File: src/rtl/galaksija_ps2_pkg.sv
// Shared types and byte constants for the Galaksija PS/2 keyboard decoder.
package galaksija_ps2_pkg;

    typedef enum logic [1:0] {
        ST_IDLE,
        ST_DATA,
        ST_PARITY,
        ST_STOP
    } ps2_state_e;

    localparam logic [7:0] PS2_EXT        = 8'hE0;
    localparam logic [7:0] PS2_REL        = 8'hF0;
    localparam logic [7:0] PS2_PAUSE      = 8'hE1;
    localparam logic [2:0] PS2_PAUSE_SKIP = 3'd7;

endpackage

File: src/rtl/galaksija_ps2_filter.sv
// Two-flop synchronizer plus stability filter for one raw PS/2 line.
module galaksija_ps2_filter #(
    parameter int FILTER_LEN = 4
) (
    input  logic clk,
    input  logic reset_n,
    input  logic line_in,
    output logic line_sync,
    output logic level,
    output logic fall_stb
);

    localparam int CNT_W = $clog2(FILTER_LEN + 1);

    logic             sync1_q, sync2_q;
    logic             level_q, level_d;
    logic             fall_q, fall_d;
    logic [CNT_W-1:0] cnt_q, cnt_d;

    // The counter tracks how long the synchronized line has disagreed with the accepted level.
    always_comb begin
        level_d = level_q;
        fall_d  = 1'b0;
        cnt_d   = '0;
        if (sync2_q != level_q) begin
            if (cnt_q == CNT_W'(FILTER_LEN - 1)) begin
                level_d = sync2_q;
                fall_d  = ~sync2_q;
            end else begin
                cnt_d = cnt_q + 1'b1;
            end
        end
    end

    always_ff @(posedge clk or negedge reset_n) begin
        if (!reset_n) begin
            sync1_q <= 1'b1;
            sync2_q <= 1'b1;
            level_q <= 1'b1;
            fall_q  <= 1'b0;
            cnt_q   <= '0;
        end else begin
            sync1_q <= line_in;
            sync2_q <= sync1_q;
            level_q <= level_d;
            fall_q  <= fall_d;
            cnt_q   <= cnt_d;
        end
    end

    assign line_sync = sync2_q;
    assign level     = level_q;
    assign fall_stb  = fall_q;

endmodule

File: src/rtl/galaksija_ps2_decoder.sv
// PS/2 frame receiver with E0/F0 prefix tracking and Pause-sequence swallowing.
module galaksija_ps2_decoder
    import galaksija_ps2_pkg::*;
#(
    parameter int FILTER_LEN  = 4,
    parameter int TIMEOUT_CYC = 50000
) (
    input  logic        clk,
    input  logic        reset_n,
    input  logic        ps2_clk,
    input  logic        ps2_data,
    output logic [10:0] ps2_key,
    output logic        byte_stb,
    output logic        frame_err
);

    localparam int TMO_W = $clog2(TIMEOUT_CYC + 1);

    logic clk_sync, clk_level, clk_fall;
    logic data_sync, data_level, data_fall;
    logic unused_lines;

    galaksija_ps2_filter #(.FILTER_LEN(FILTER_LEN)) u_clk_filter (
        .clk      (clk),
        .reset_n  (reset_n),
        .line_in  (ps2_clk),
        .line_sync(clk_sync),
        .level    (clk_level),
        .fall_stb (clk_fall)
    );

    galaksija_ps2_filter #(.FILTER_LEN(FILTER_LEN)) u_data_filter (
        .clk      (clk),
        .reset_n  (reset_n),
        .line_in  (ps2_data),
        .line_sync(data_sync),
        .level    (data_level),
        .fall_stb (data_fall)
    );

    assign unused_lines = ^{clk_sync, clk_level, data_level, data_fall};

    ps2_state_e       state_q, state_d;
    logic [2:0]       bit_cnt_q, bit_cnt_d;
    logic [7:0]       shift_q, shift_d;
    logic             parity_q, parity_d;
    logic [TMO_W-1:0] tmo_q, tmo_d;
    logic             ext_q, ext_d;
    logic             rel_q, rel_d;
    logic [2:0]       skip_q, skip_d;
    logic [10:0]      ps2_key_q, ps2_key_d;
    logic             byte_stb_q, byte_stb_d;
    logic             frame_err_q, frame_err_d;

    always_comb begin
        state_d     = state_q;
        bit_cnt_d   = bit_cnt_q;
        shift_d     = shift_q;
        parity_d    = parity_q;
        tmo_d       = '0;
        ext_d       = ext_q;
        rel_d       = rel_q;
        skip_d      = skip_q;
        ps2_key_d   = ps2_key_q;
        byte_stb_d  = 1'b0;
        frame_err_d = 1'b0;

        case (state_q)
            ST_IDLE: begin
                if (clk_fall && !data_sync) begin
                    state_d   = ST_DATA;
                    bit_cnt_d = 3'd0;
                end
            end
            ST_DATA: begin
                if (clk_fall) begin
                    shift_d   = {data_sync, shift_q[7:1]};
                    bit_cnt_d = bit_cnt_q + 3'd1;
                    if (bit_cnt_q == 3'd7) begin
                        state_d = ST_PARITY;
                    end
                end
            end
            ST_PARITY: begin
                if (clk_fall) begin
                    parity_d = data_sync;
                    state_d  = ST_STOP;
                end
            end
            ST_STOP: begin
                if (clk_fall) begin
                    state_d = ST_IDLE;
                    // Odd parity over data+parity, and a high stop bit, make the frame good.
                    if ((^{shift_q, parity_q}) && data_sync) begin
                        byte_stb_d = 1'b1;
                        if (skip_q != 3'd0) begin
                            skip_d = skip_q - 3'd1;
                        end else begin
                            case (shift_q)
                                PS2_PAUSE: skip_d = PS2_PAUSE_SKIP;
                                PS2_EXT:   ext_d  = 1'b1;
                                PS2_REL:   rel_d  = 1'b1;
                                default: begin
                                    ps2_key_d = {~ps2_key_q[10], ~rel_q, ext_q, shift_q};
                                    ext_d     = 1'b0;
                                    rel_d     = 1'b0;
                                end
                            endcase
                        end
                    end else begin
                        frame_err_d = 1'b1;
                        ext_d       = 1'b0;
                        rel_d       = 1'b0;
                        skip_d      = 3'd0;
                    end
                end
            end
            default: state_d = ST_IDLE;
        endcase

        // A stalled keyboard mid-frame aborts the frame but leaves prefix state intact.
        if (state_q != ST_IDLE && !clk_fall) begin
            if (tmo_q == TMO_W'(TIMEOUT_CYC - 1)) begin
                state_d     = ST_IDLE;
                frame_err_d = 1'b1;
            end else begin
                tmo_d = tmo_q + 1'b1;
            end
        end
    end

    always_ff @(posedge clk or negedge reset_n) begin
        if (!reset_n) begin
            state_q     <= ST_IDLE;
            bit_cnt_q   <= 3'd0;
            shift_q     <= 8'd0;
            parity_q    <= 1'b0;
            tmo_q       <= '0;
            ext_q       <= 1'b0;
            rel_q       <= 1'b0;
            skip_q      <= 3'd0;
            ps2_key_q   <= 11'd0;
            byte_stb_q  <= 1'b0;
            frame_err_q <= 1'b0;
        end else begin
            state_q     <= state_d;
            bit_cnt_q   <= bit_cnt_d;
            shift_q     <= shift_d;
            parity_q    <= parity_d;
            tmo_q       <= tmo_d;
            ext_q       <= ext_d;
            rel_q       <= rel_d;
            skip_q      <= skip_d;
            ps2_key_q   <= ps2_key_d;
            byte_stb_q  <= byte_stb_d;
            frame_err_q <= frame_err_d;
        end
    end

    assign ps2_key   = ps2_key_q;
    assign byte_stb  = byte_stb_q;
    assign frame_err = frame_err_q;

endmodule

File: config.mk
export PLATFORM = asap7
export DESIGN_NAME = galaksija_ps2_decoder
export DESIGN_NICKNAME = d
export VERILOG_FILES = /design/src/rtl/galaksija_ps2_pkg.sv /design/src/rtl/galaksija_ps2_filter.sv /design/src/rtl/galaksija_ps2_decoder.sv
export SDC_FILE = /design/constraint.sdc
export NUM_CORES = 1
export LEC_CHECK = 0
export ABC_AREA = 0
export ABC_CLOCK_PERIOD_IN_PS = 1050
export BUFFER_PORTS_ARGS = -buffer_cell BUFx2_ASAP7_75t_R
export CAP_MARGIN = 20
export CORE_MARGIN = 2.5
export CORE_UTILIZATION = 40
export CORNER = WC
export CTS_BUF_LIST = BUFx16f_ASAP7_75t_R
export DETAILED_ROUTE_END_ITERATION = 6
export PLACE_DENSITY = 0.66
export RECOVER_POWER = 25
export SLEW_MARGIN = 20
export SYNTH_ARGS = -nofsm -noshare
export SYNTH_HDL_FRONTEND = slang
export SYNTH_HIERARCHICAL = 1
export SYNTH_MINIMUM_KEEP_SIZE = 0
export SYNTH_SLANG_ARGS = --single-unit
File: constraint.sdc
# times in ps, capacitances in fF
create_clock -name clk -period 1050 [get_ports clk]
set_input_delay 315 -clock clk [delete_from_list [all_inputs] [get_ports clk]]
set_output_delay 315 -clock clk [all_outputs]
set_load 0.5 [all_outputs]
==> flow_summary.ini, run 1 <==
[timing]
max_freq_ghz = 1.79
period_needed_ps = 560
setup_violations = 0
tns_ps = 0
post-route-period-util_pct = 53.3
rsz0062_at_grt = no
skew_ps = 4.31
tightest_slew_ps = 307
finalMaxSlewViolations = 0
finalHoldViolations = 0
slew_headroom_pct = 4.12

[clock_network]
insertion_delay_ps = 64
cts_tree = built
root_buffer = BUFx16f
cts_setup_buffers = 0
cts_hold_buf = 0
clockBufferDepth = 2
cts_resized = 0
clk_pin_slew_worst_paths_ps = 14
cts_made_buffers = 9
clock_sinks = 57
h-tree-depth = 3

[critical_path]
crit_fanout = 15
critical_path_arrival_ps = 588
critPathRequiredTime_ps = 1079
max_stage_delay_ps = 154
end_kind = register
crit_chain = INVx1 > AND3x1 > NAND2x1 > NOR3x1 > XNOR2x2
cp_slowest_cell = DFFASRHQNx1
critPathTopFamily = simple AND/OR/NAND/NOR gates
cp-start-kind = register
crit_type = reg -> reg
path_buf_inv = 1

[cells_and_area]
final_nets = 353
syn_to_final_growth_pct = 19.8
drive_above_1_share_pct = 26.9
n_antenna_cell = 0

[placed_design]
gp_congestion = 0.536
dp_hpwl_um = 478
port_buffers = 16

[pwr]
switchingPower_w = 0.0000526
pwr_density_cell_mw_per_mm2 = 3140
power.share.switching_pct = 33.7
total_power_w = 0.000156
share_comb_of_total_power_pct = 25.2
peakVddDrop_v = 0.00144
power_frac_clock_pct = 45.8
internal-power_w = 0.000103
leakagePower_nw = 527
power_frac_seq_pct = 29.0

[grt]
gr-total-overflow = 0
grt_first_pass_wirelength_um = 1070
grt_pass1_vias = 2248
grtUsageTotal_pct = 3.56
grt_max_degree = 47

[flow_run]
cap_violations = 0

[drt]
postRouteAntennaNets = 0
via_per_inst = 5.94
drt-pass1-iter-count = 3
wire_per_inst_um = 1.54
drt_wl_total_um = 653
dr_wl_m4_um = 42
drt-m2-wl_um = 295
dr_wl_m3_um = 306
drt_first_iter_violations = 61
drc = 0
num_vias = 2526

[hold_path]
hp-class = reg -> reg

[logic_synthesis]
syn_inst = 277
syn_avg_cell_area_um2 = 0.150
synth_warnings = 34
syn_area_um2 = 41.5

[die]
rows = 36
io_pins = 17
core_um2 = 98.2
die_w_um = 15.2
die_h_um = 15.2
dieArea_um2 = 230
start_util_pct = 42.2

[run_status]
status = complete, no violations
-- cell usage in the layout (no fill, tap or decap), drive strengths merged --
cell type	instances
AND5	3
OR3	17
XNOR2	9
AND2	10
DFFASRHQN	57
AO21	12
AND4	4
OR4	15
XOR2	7
AOI21	6
AND3	13
INV	51
OA211	2
BUF	26
NOR3	2
TIEHI	57
OAI22	2
OA21	23
NAND2	15
NOR2	9
OAI21	6
OR2	6
AO221	1
-- layer usage --
metal | vias to the layer above | part of all wire (%) | GRT usage [%]
M4 | 12 | 6.4 | 1.44
M2 | 1438 | 45 | 8.66
M7 | - | 0 | 0
M3 | 81 | 47 | 6.48
M6 | 0 | 0 | 0
M1 | 995 | - | -
M5 | 0 | 1.2 | 0.836
-- power groups by stage --
stage,Combinational [W],Sequential [W],Clock [W]
5_1_grt,0.0000415,0.0000457,0.0000742
3_5_place_dp,0.0000392,0.0000458,0
6_report,0.0000393,0.0000452,0.0000713
3_3_place_gp,0.0000388,0.0000455,0
4_1_cts,0.0000395,0.0000452,0.0000720
2_1_floorplan,0.0000382,0.0000441,0
-- path summary, 6_finish.rpt --
kind                                             from                       to  slack (ps)  cells past startpoint
worst min-delay path            u_data_filter/sync1_q  u_data_filter/line_sync          69                      1
min in group asynchronous                     reset_n               ps2_key[3]         322                      1
worst max register to register             state_q[0]              ps2_key[10]         490                      5
max in group asynchronous                     reset_n  u_data_filter/line_sync         527                      2
worst max-delay path                       state_q[0]              ps2_key[10]         490                      5
worst min register to register  u_data_filter/sync1_q  u_data_filter/line_sync          69                      1
-- worst register-to-register path, stage by stage, from the launching register on --
cell and delay (ps):
DFFASRHQNx1 154, INVx1 61, AND3x1 68, NAND2x1 88
NOR3x1 94, XNOR2x2 61
-- final cells by class --
| cell class | count | area (um2) |
|---|---|---|
| sequential | 57 | 21.6 |
| timing repair buffer | 17 | 1.24 |
| multi-input combinational | 162 | 16.9 |
| inverter | 45 | 1.97 |
| fill | 508 | 48.5 |
| clock buffer | 9 | 2.89 |
| clock inverter | 6 | 0.423 |
| tie | 57 | 2.49 |
| tap | 72 | 2.10 |
-- metrics by stage --
step                hold WS [ps]  std cells  utilization [%]  worst slack, ps  area, um2
finish                      69.3        425             50.6              490       49.7
detailed placement          68.9        410             47.2              493       46.4
global route                71.7        425             50.6              459       49.7
CTS                         69.0        425             50.6              489       49.7
global placement            67.8        410             47.2              504       46.4
floorplan                   67.2        331                -              538       43.8
-- sequential cells by signal, summed over array words and instances (netlist names), 2 cells and up --
name / count
ps2_key: 11
u_clk_filter/cnt_q: 3
bit_cnt_q: 3
skip_q: 3
shift_q: 8
state_q: 2
tmo_q: 16
Power figures use the tool's default switching activity.
==> inputs of run 2 (changes only) <==
ABC_CLOCK_PERIOD_IN_PS = 490   (was 1050)
PLACE_DENSITY = 0.68   (was 0.66)
clock period = 490 ps   (was 1050 ps; I/O delays follow)
==> run 2 against run 1 <==
  * Sequential share of layout area is 1.0 points lower
  * Worst hold slack lost 3.9 ps
  * Register-to-register slack got worse by 480 ps
  * Power rose by 120%
  * Non-clock buffer count increased by 15
  * Die area unchanged
  * Critical path depth up 2
==> flow_summary.ini, run 2 (synthesized netlist as in run 1, its figures left out) <==
[grt]
grt.busiest_layer = M2
grt_use_m2_pct = 8.43
grt_use_m3_pct = 7.48
use_m4_pct = 1.25
grt_pass1_vias = 2466
grt_max_degree = 33
grt_first_pass_wirelength_um = 1160
grtUsageTotal_pct = 3.81
gr-total-overflow = 0

[timing]
rsz0062_at_grt = no
tightest_slew_ps = 227
finalMaxSlewViolations = 0
setup_violations = 0
fin_ws_ps = 12.0
post-route-period-util_pct = 97.5
skew_ps = 5.14
finalHoldViolations = 0
slew_headroom_pct = 29.0
period_needed_ps = 478
max_freq_ghz = 2.09

[hold_path]
whs_path_depth = 1
min_to = u_clk_filter/line_sync
hp-start = u_clk_filter/sync1_q
hp-class = reg -> reg

[critical_path]
cp-start-kind = register
r2r_cells = 7
critical_path_arrival_ps = 530
crit_fanout = 13
crit_type = reg -> reg
critPathRequiredTime_ps = 542
end_kind = register
r2r_end = ps2_key[8]
r2r-start = shift_q[5]
reg2reg_slack_ps = 12

[pwr]
pwr_density_cell_mw_per_mm2 = 6700
peakVddDrop_v = 0.00419
leakagePower_nw = 550

[flow_run]
cap_violations = 0

[placed_design]
port_buffers = 16
place_ws_ps = 3.90
dp_hpwl_um = 519
gp_congestion = 0.518

[clock_network]
cts_resized = 0
clockBufferDepth = 2
clock_sinks = 57
cts_setup_buffers = 0
root_buffer = BUFx16f
h-tree-depth = 3
cts_hold_buf = 0
cts_made_buffers = 9
insertion_delay_ps = 64
cts_tree = built
clk_pin_slew_worst_paths_ps = 13

[drt]
drt_wl_total_um = 689
drt-pass1-iter-count = 2
drt_first_iter_violations = 34
wire_per_inst_um = 1.57
postRouteAntennaNets = 0
via_per_inst = 6.02
num_vias = 2650
drc = 0

[run_status]
status = complete, no violations

[die]
core_um2 = 98.2
io_pins = 17
die_h_um = 15.2
start_util_pct = 42.2
dieArea_um2 = 230
die_w_um = 15.2
rows = 36

[cells_and_area]
drive_above_1_share_pct = 30.2
syn_to_final_growth_pct = 22.7
regMostFlops = tmo_q
post-route-util_pct = 51.8
n_antenna_cell = 0
layout_common_cells = 57 x DFFASRHQNx1, 57 x TIEHIx1, 45 x INVx1, 31 x BUFx2, 23 x OA21x2
largest_register_ffs = 16
final_nets = 368
==> run 2: metrics by stage <==
| stage | TNS, ps | std cells | total power [W] | area (um2) | hold WS, ps |
|---|---|---|---|---|---|
| 6_report | 0 | 440 | 0.000341 | 50.9 | 65.4 |
| 5_1_grt | 0 | 440 | 0.000352 | 50.9 | 69.4 |
| 4_1_cts | 0 | 440 | 0.000340 | 50.8 | 66.0 |
| 3_5_place_dp | 0 | 425 | 0.000190 | 47.5 | 68.8 |
| 3_3_place_gp | 0 | 425 | 0.000188 | 47.5 | 67.4 |
| 2_1_floorplan | -23.7 | 331 | 0.000177 | 43.8 | 67.2 |
==> run 2: worst max-delay path, stage by stage, from the launching register on <==
cell and delay [ps]:
DFFASRHQNx1 98, XNOR2x2 63, XNOR2x2 46, XNOR2x1 33
XNOR2x2 82, BUFx2 52, OR4x1 61, OA21x2 30
==> run 2: cell type report <==
| class | count | area (um2) |
|---|---|---|
| sequential | 57 | 21.6 |
| fill | 519 | 47.3 |
| inverter | 45 | 1.97 |
| tie | 57 | 2.49 |
| clock inverter | 6 | 0.365 |
| clock buffer | 9 | 2.89 |
| timing repair buffer | 32 | 2.38 |
| tap | 72 | 2.10 |
| multi-input combinational | 162 | 17.1 |
==> run 2: worst max-delay path by stage <==
stage / startpoint / endpoint / cells past startpoint
4_1_cts: shift_q[5] / ps2_key[10] / 6
3_3_place_gp: shift_q[5] / ps2_key[10] / 6
5_1_grt: shift_q[5] / rel_q / 7
2_1_floorplan: tmo_q[0] / tmo_q[15] / 6
3_5_place_dp: shift_q[5] / ps2_key[10] / 6
6_report: shift_q[5] / ps2_key[8] / 7
==> run 2: power by group <==
| part | internal (W) | switching (W) | leakage (nW) | total (W) |
|---|---|---|---|---|
| Sequential | 0.0000830 | 0.00000797 | 109 | 0.0000910 |
| Clock | 0.000101 | 0.0000493 | 68.2 | 0.000150 |
| Combinational | 0.0000417 | 0.0000576 | 373 | 0.0000996 |
==> run 2: routing by layer <==
layer / part of all wire, % / vias to the layer above / wire length, um
M3: 51 / 90 / 348
M5: 2.3 / 0 / 16
M1: - / 1025 / -
M6: 0 / 0 / 0
M2: 41 / 1514 / 285
M7: 0 / - / 0
M4: 5.4 / 21 / 37
==> inputs of run 3 (changes only) <==
BUFFER_PORTS_ARGS = not set   (was -buffer_cell BUFx2_ASAP7_75t_R)
CORE_ASPECT_RATIO = 1.25   (was not set)
DONT_BUFFER_PORTS = 1   (was not set)
PLACE_DENSITY = 0.67   (was 0.68)
SETUP_SLACK_MARGIN = 10.0   (was not set)
==> run 3 against run 2 <==
  * First-iteration DRC count grew 53%
  * Worst hold slack lost 16 ps
  * Critical endpoint is now ps2_key[9]
  * Highest routed layer unchanged
  * Sequential power is essentially flat
  * Sequential share of layout area grew 0.41 points
  * Critical path type unchanged
  * Setup slack gained 8.0 ps
==> flow_summary.ini, run 3 (synthesized netlist as in run 1, its figures left out) <==
[cells_and_area]
syn_to_final_growth_pct = 21.6
seqCellArea_um2 = 21.6
largest_register_ffs = 16
multi_input_area_um2 = 17.2
post-route-util_pct = 50.5
regMostFlops = tmo_q
final_nets = 354
drive_above_1_share_pct = 27.0
n_antenna_cell = 0
n_fill_cell = 483
layout_common_cells = 57 x DFFASRHQNx1, 57 x TIEHIx1, 46 x INVx1, 23 x OA21x2, 16 x OR3x1

[timing]
finalMaxSlewViolations = 0
slew_headroom_pct = 42.2
max_freq_ghz = 2.13
tns_ps = 0
post-route-period-util_pct = 95.9
rsz0062_at_grt = no
setup_violations = 0
finalHoldViolations = 0
tightest_slew_ps = 185
period_needed_ps = 470
skew_ps = 5.99
fin_ws_ps = 20.0

[critical_path]
crit_fanout = 11
reg2reg_slack_ps = 20
max_stage_delay_ps = 98
critPathRequiredTime_ps = 544
r2r_cells = 7
cp-start-kind = register
crit_type = reg -> reg
critical_path_arrival_ps = 524
end_kind = register
r2r_end = ps2_key[9]
crit_chain = XNOR2x2 > XNOR2x2 > XNOR2x1 > XNOR2x2 > BUFx3 > OR4x1 > OA21x2
cp_slowest_cell = DFFASRHQNx1
worst_path_most_repeated_cell = XNOR2x2
r2r-start = shift_q[6]

[pwr]
pwr_density_cell_mw_per_mm2 = 7150
power_frac_seq_pct = 25.2
switchingPower_w = 0.000120
power.share.switching_pct = 33.4
share_comb_of_total_power_pct = 32.2
leakagePower_nw = 525
power_frac_clock_pct = 42.6
internal-power_w = 0.000239
peakVddDrop_v = 0.00351

[die]
core_um2 = 99.8
die_h_um = 16.4
dieArea_um2 = 231
start_util_pct = 41.5
rows = 41
die_w_um = 14.1
io_pins = 17

[flow_run]
cap_violations = 0

[placed_design]
place_ws_ps = -5.91
port_buffers = 0
gp_congestion = 0.528
dp_hpwl_um = 489

[drt]
drt_wl_total_um = 676
num_vias = 2570
postRouteAntennaNets = 0
drt-pass1-iter-count = 2
wire_per_inst_um = 1.55
drt_first_iter_violations = 52
drc = 0
via_per_inst = 5.88

[clock_network]
cts_tree = built
insertion_delay_ps = 66
clockBufferDepth = 2
root_buffer = BUFx16f
cts_hold_buf = 0
h-tree-depth = 3
clk_pin_slew_worst_paths_ps = 14
clock_sinks = 57
cts_made_buffers = 9

[run_status]
status = complete, no violations

[hold_path]
hp-class = in -> async

[grt]
grt_max_degree = 58
grtUsageTotal_pct = 3.70
gr-total-overflow = 0
grt_first_pass_wirelength_um = 1110
grt_pass1_vias = 2494
-- run 3: cell types whose count changed in the layout (fill, tap and decap cells not counted) --
cell and change:
BUFx2 -17, INVx4 +2, INVx1 +1, INVx2 -2, BUFx3 +2, BUFx5 -1
NOR3x1 +1, BUFx6f +1
-- run 3: how the worst max path moves through the flow --
stage                       end  depth (start not counted)        from  slack (ps)
floorplan             tmo_q[15]                          6    tmo_q[0]         -17
global placement    ps2_key[10]                          6  shift_q[6]        -0.7
detailed placement  ps2_key[10]                          6  shift_q[6]          -6
CTS                   tmo_q[15]                          6    tmo_q[6]          11
global route         ps2_key[9]                          7  shift_q[6]          10
finish               ps2_key[9]                          7  shift_q[6]          20
-- run 3: power by group through the flow --
stage / Combinational (W) / Sequential, W / Clock [W]
2_1_floorplan: 0.0000875 / 0.0000943 / 0
3_3_place_gp: 0.0000893 / 0.0000919 / 0
3_5_place_dp: 0.0000904 / 0.0000920 / 0
4_1_cts: 0.0000926 / 0.0000911 / 0.000155
5_1_grt: 0.000121 / 0.0000918 / 0.000159
6_report: 0.000116 / 0.0000910 / 0.000154
-- run 3: area by class of cell --
cell class                      instances  share of cell area, %
Clock buffer                            9                   5.73
Tap cell                               82                   4.75
Clock inverter                          7                  0.926
Tie cell                               57                   4.95
Multi-Input combinational cell        163                   34.2
Sequential cell                        57                   42.9
Inverter                               45                   3.91
Timing Repair Buffer                   17                   2.66
-- run 3: metal layers --
| layer | routed length, um | up-vias | GRT usage, % |
|---|---|---|---|
| M1 | - | 999 | - |
| M2 | 256 | 1455 | 7.69 |
| M3 | 346 | 103 | 7.39 |
| M4 | 59 | 13 | 1.88 |
| M5 | 14 | 0 | 1.10 |
| M6 | 0 | 0 | 0 |
| M7 | 0 | - | 0 |
-- run 3: what timing repair did --
| action | in CTS | in global routing |
|---|---|---|
| setup endpoints to repair | 11 | 4 |
| hold endpoints to repair | 0 | 0 |
| gates cloned | 0 | 1 |
| setup buffers | 0 | 5 |
| gates resized for setup | 1 | 0 |
| pin swaps | 0 | 2 |
-- run 3: stage by stage --
step / hold slack, ps / instance area (um2) / cells / total power [W]
2_1_floorplan: 67.2 / 43.9 / 331 / 0.000182
3_3_place_gp: 69.8 / 46.3 / 415 / 0.000181
3_5_place_dp: 71.1 / 46.3 / 415 / 0.000182
4_1_cts: 50.4 / 49.8 / 431 / 0.000339
5_1_grt: 48.9 / 50.4 / 437 / 0.000372
6_report: 49.9 / 50.4 / 437 / 0.000360
-- run 3: critical path: cells and delay by family (launching register included) --
family	cells	cell delay [ps]
buffers and inverters	1	45
flip-flops	1	98
AND/OR/NAND/NOR	1	57
XOR/XNOR	4	228
AO/OA/AOI/OAI	1	29
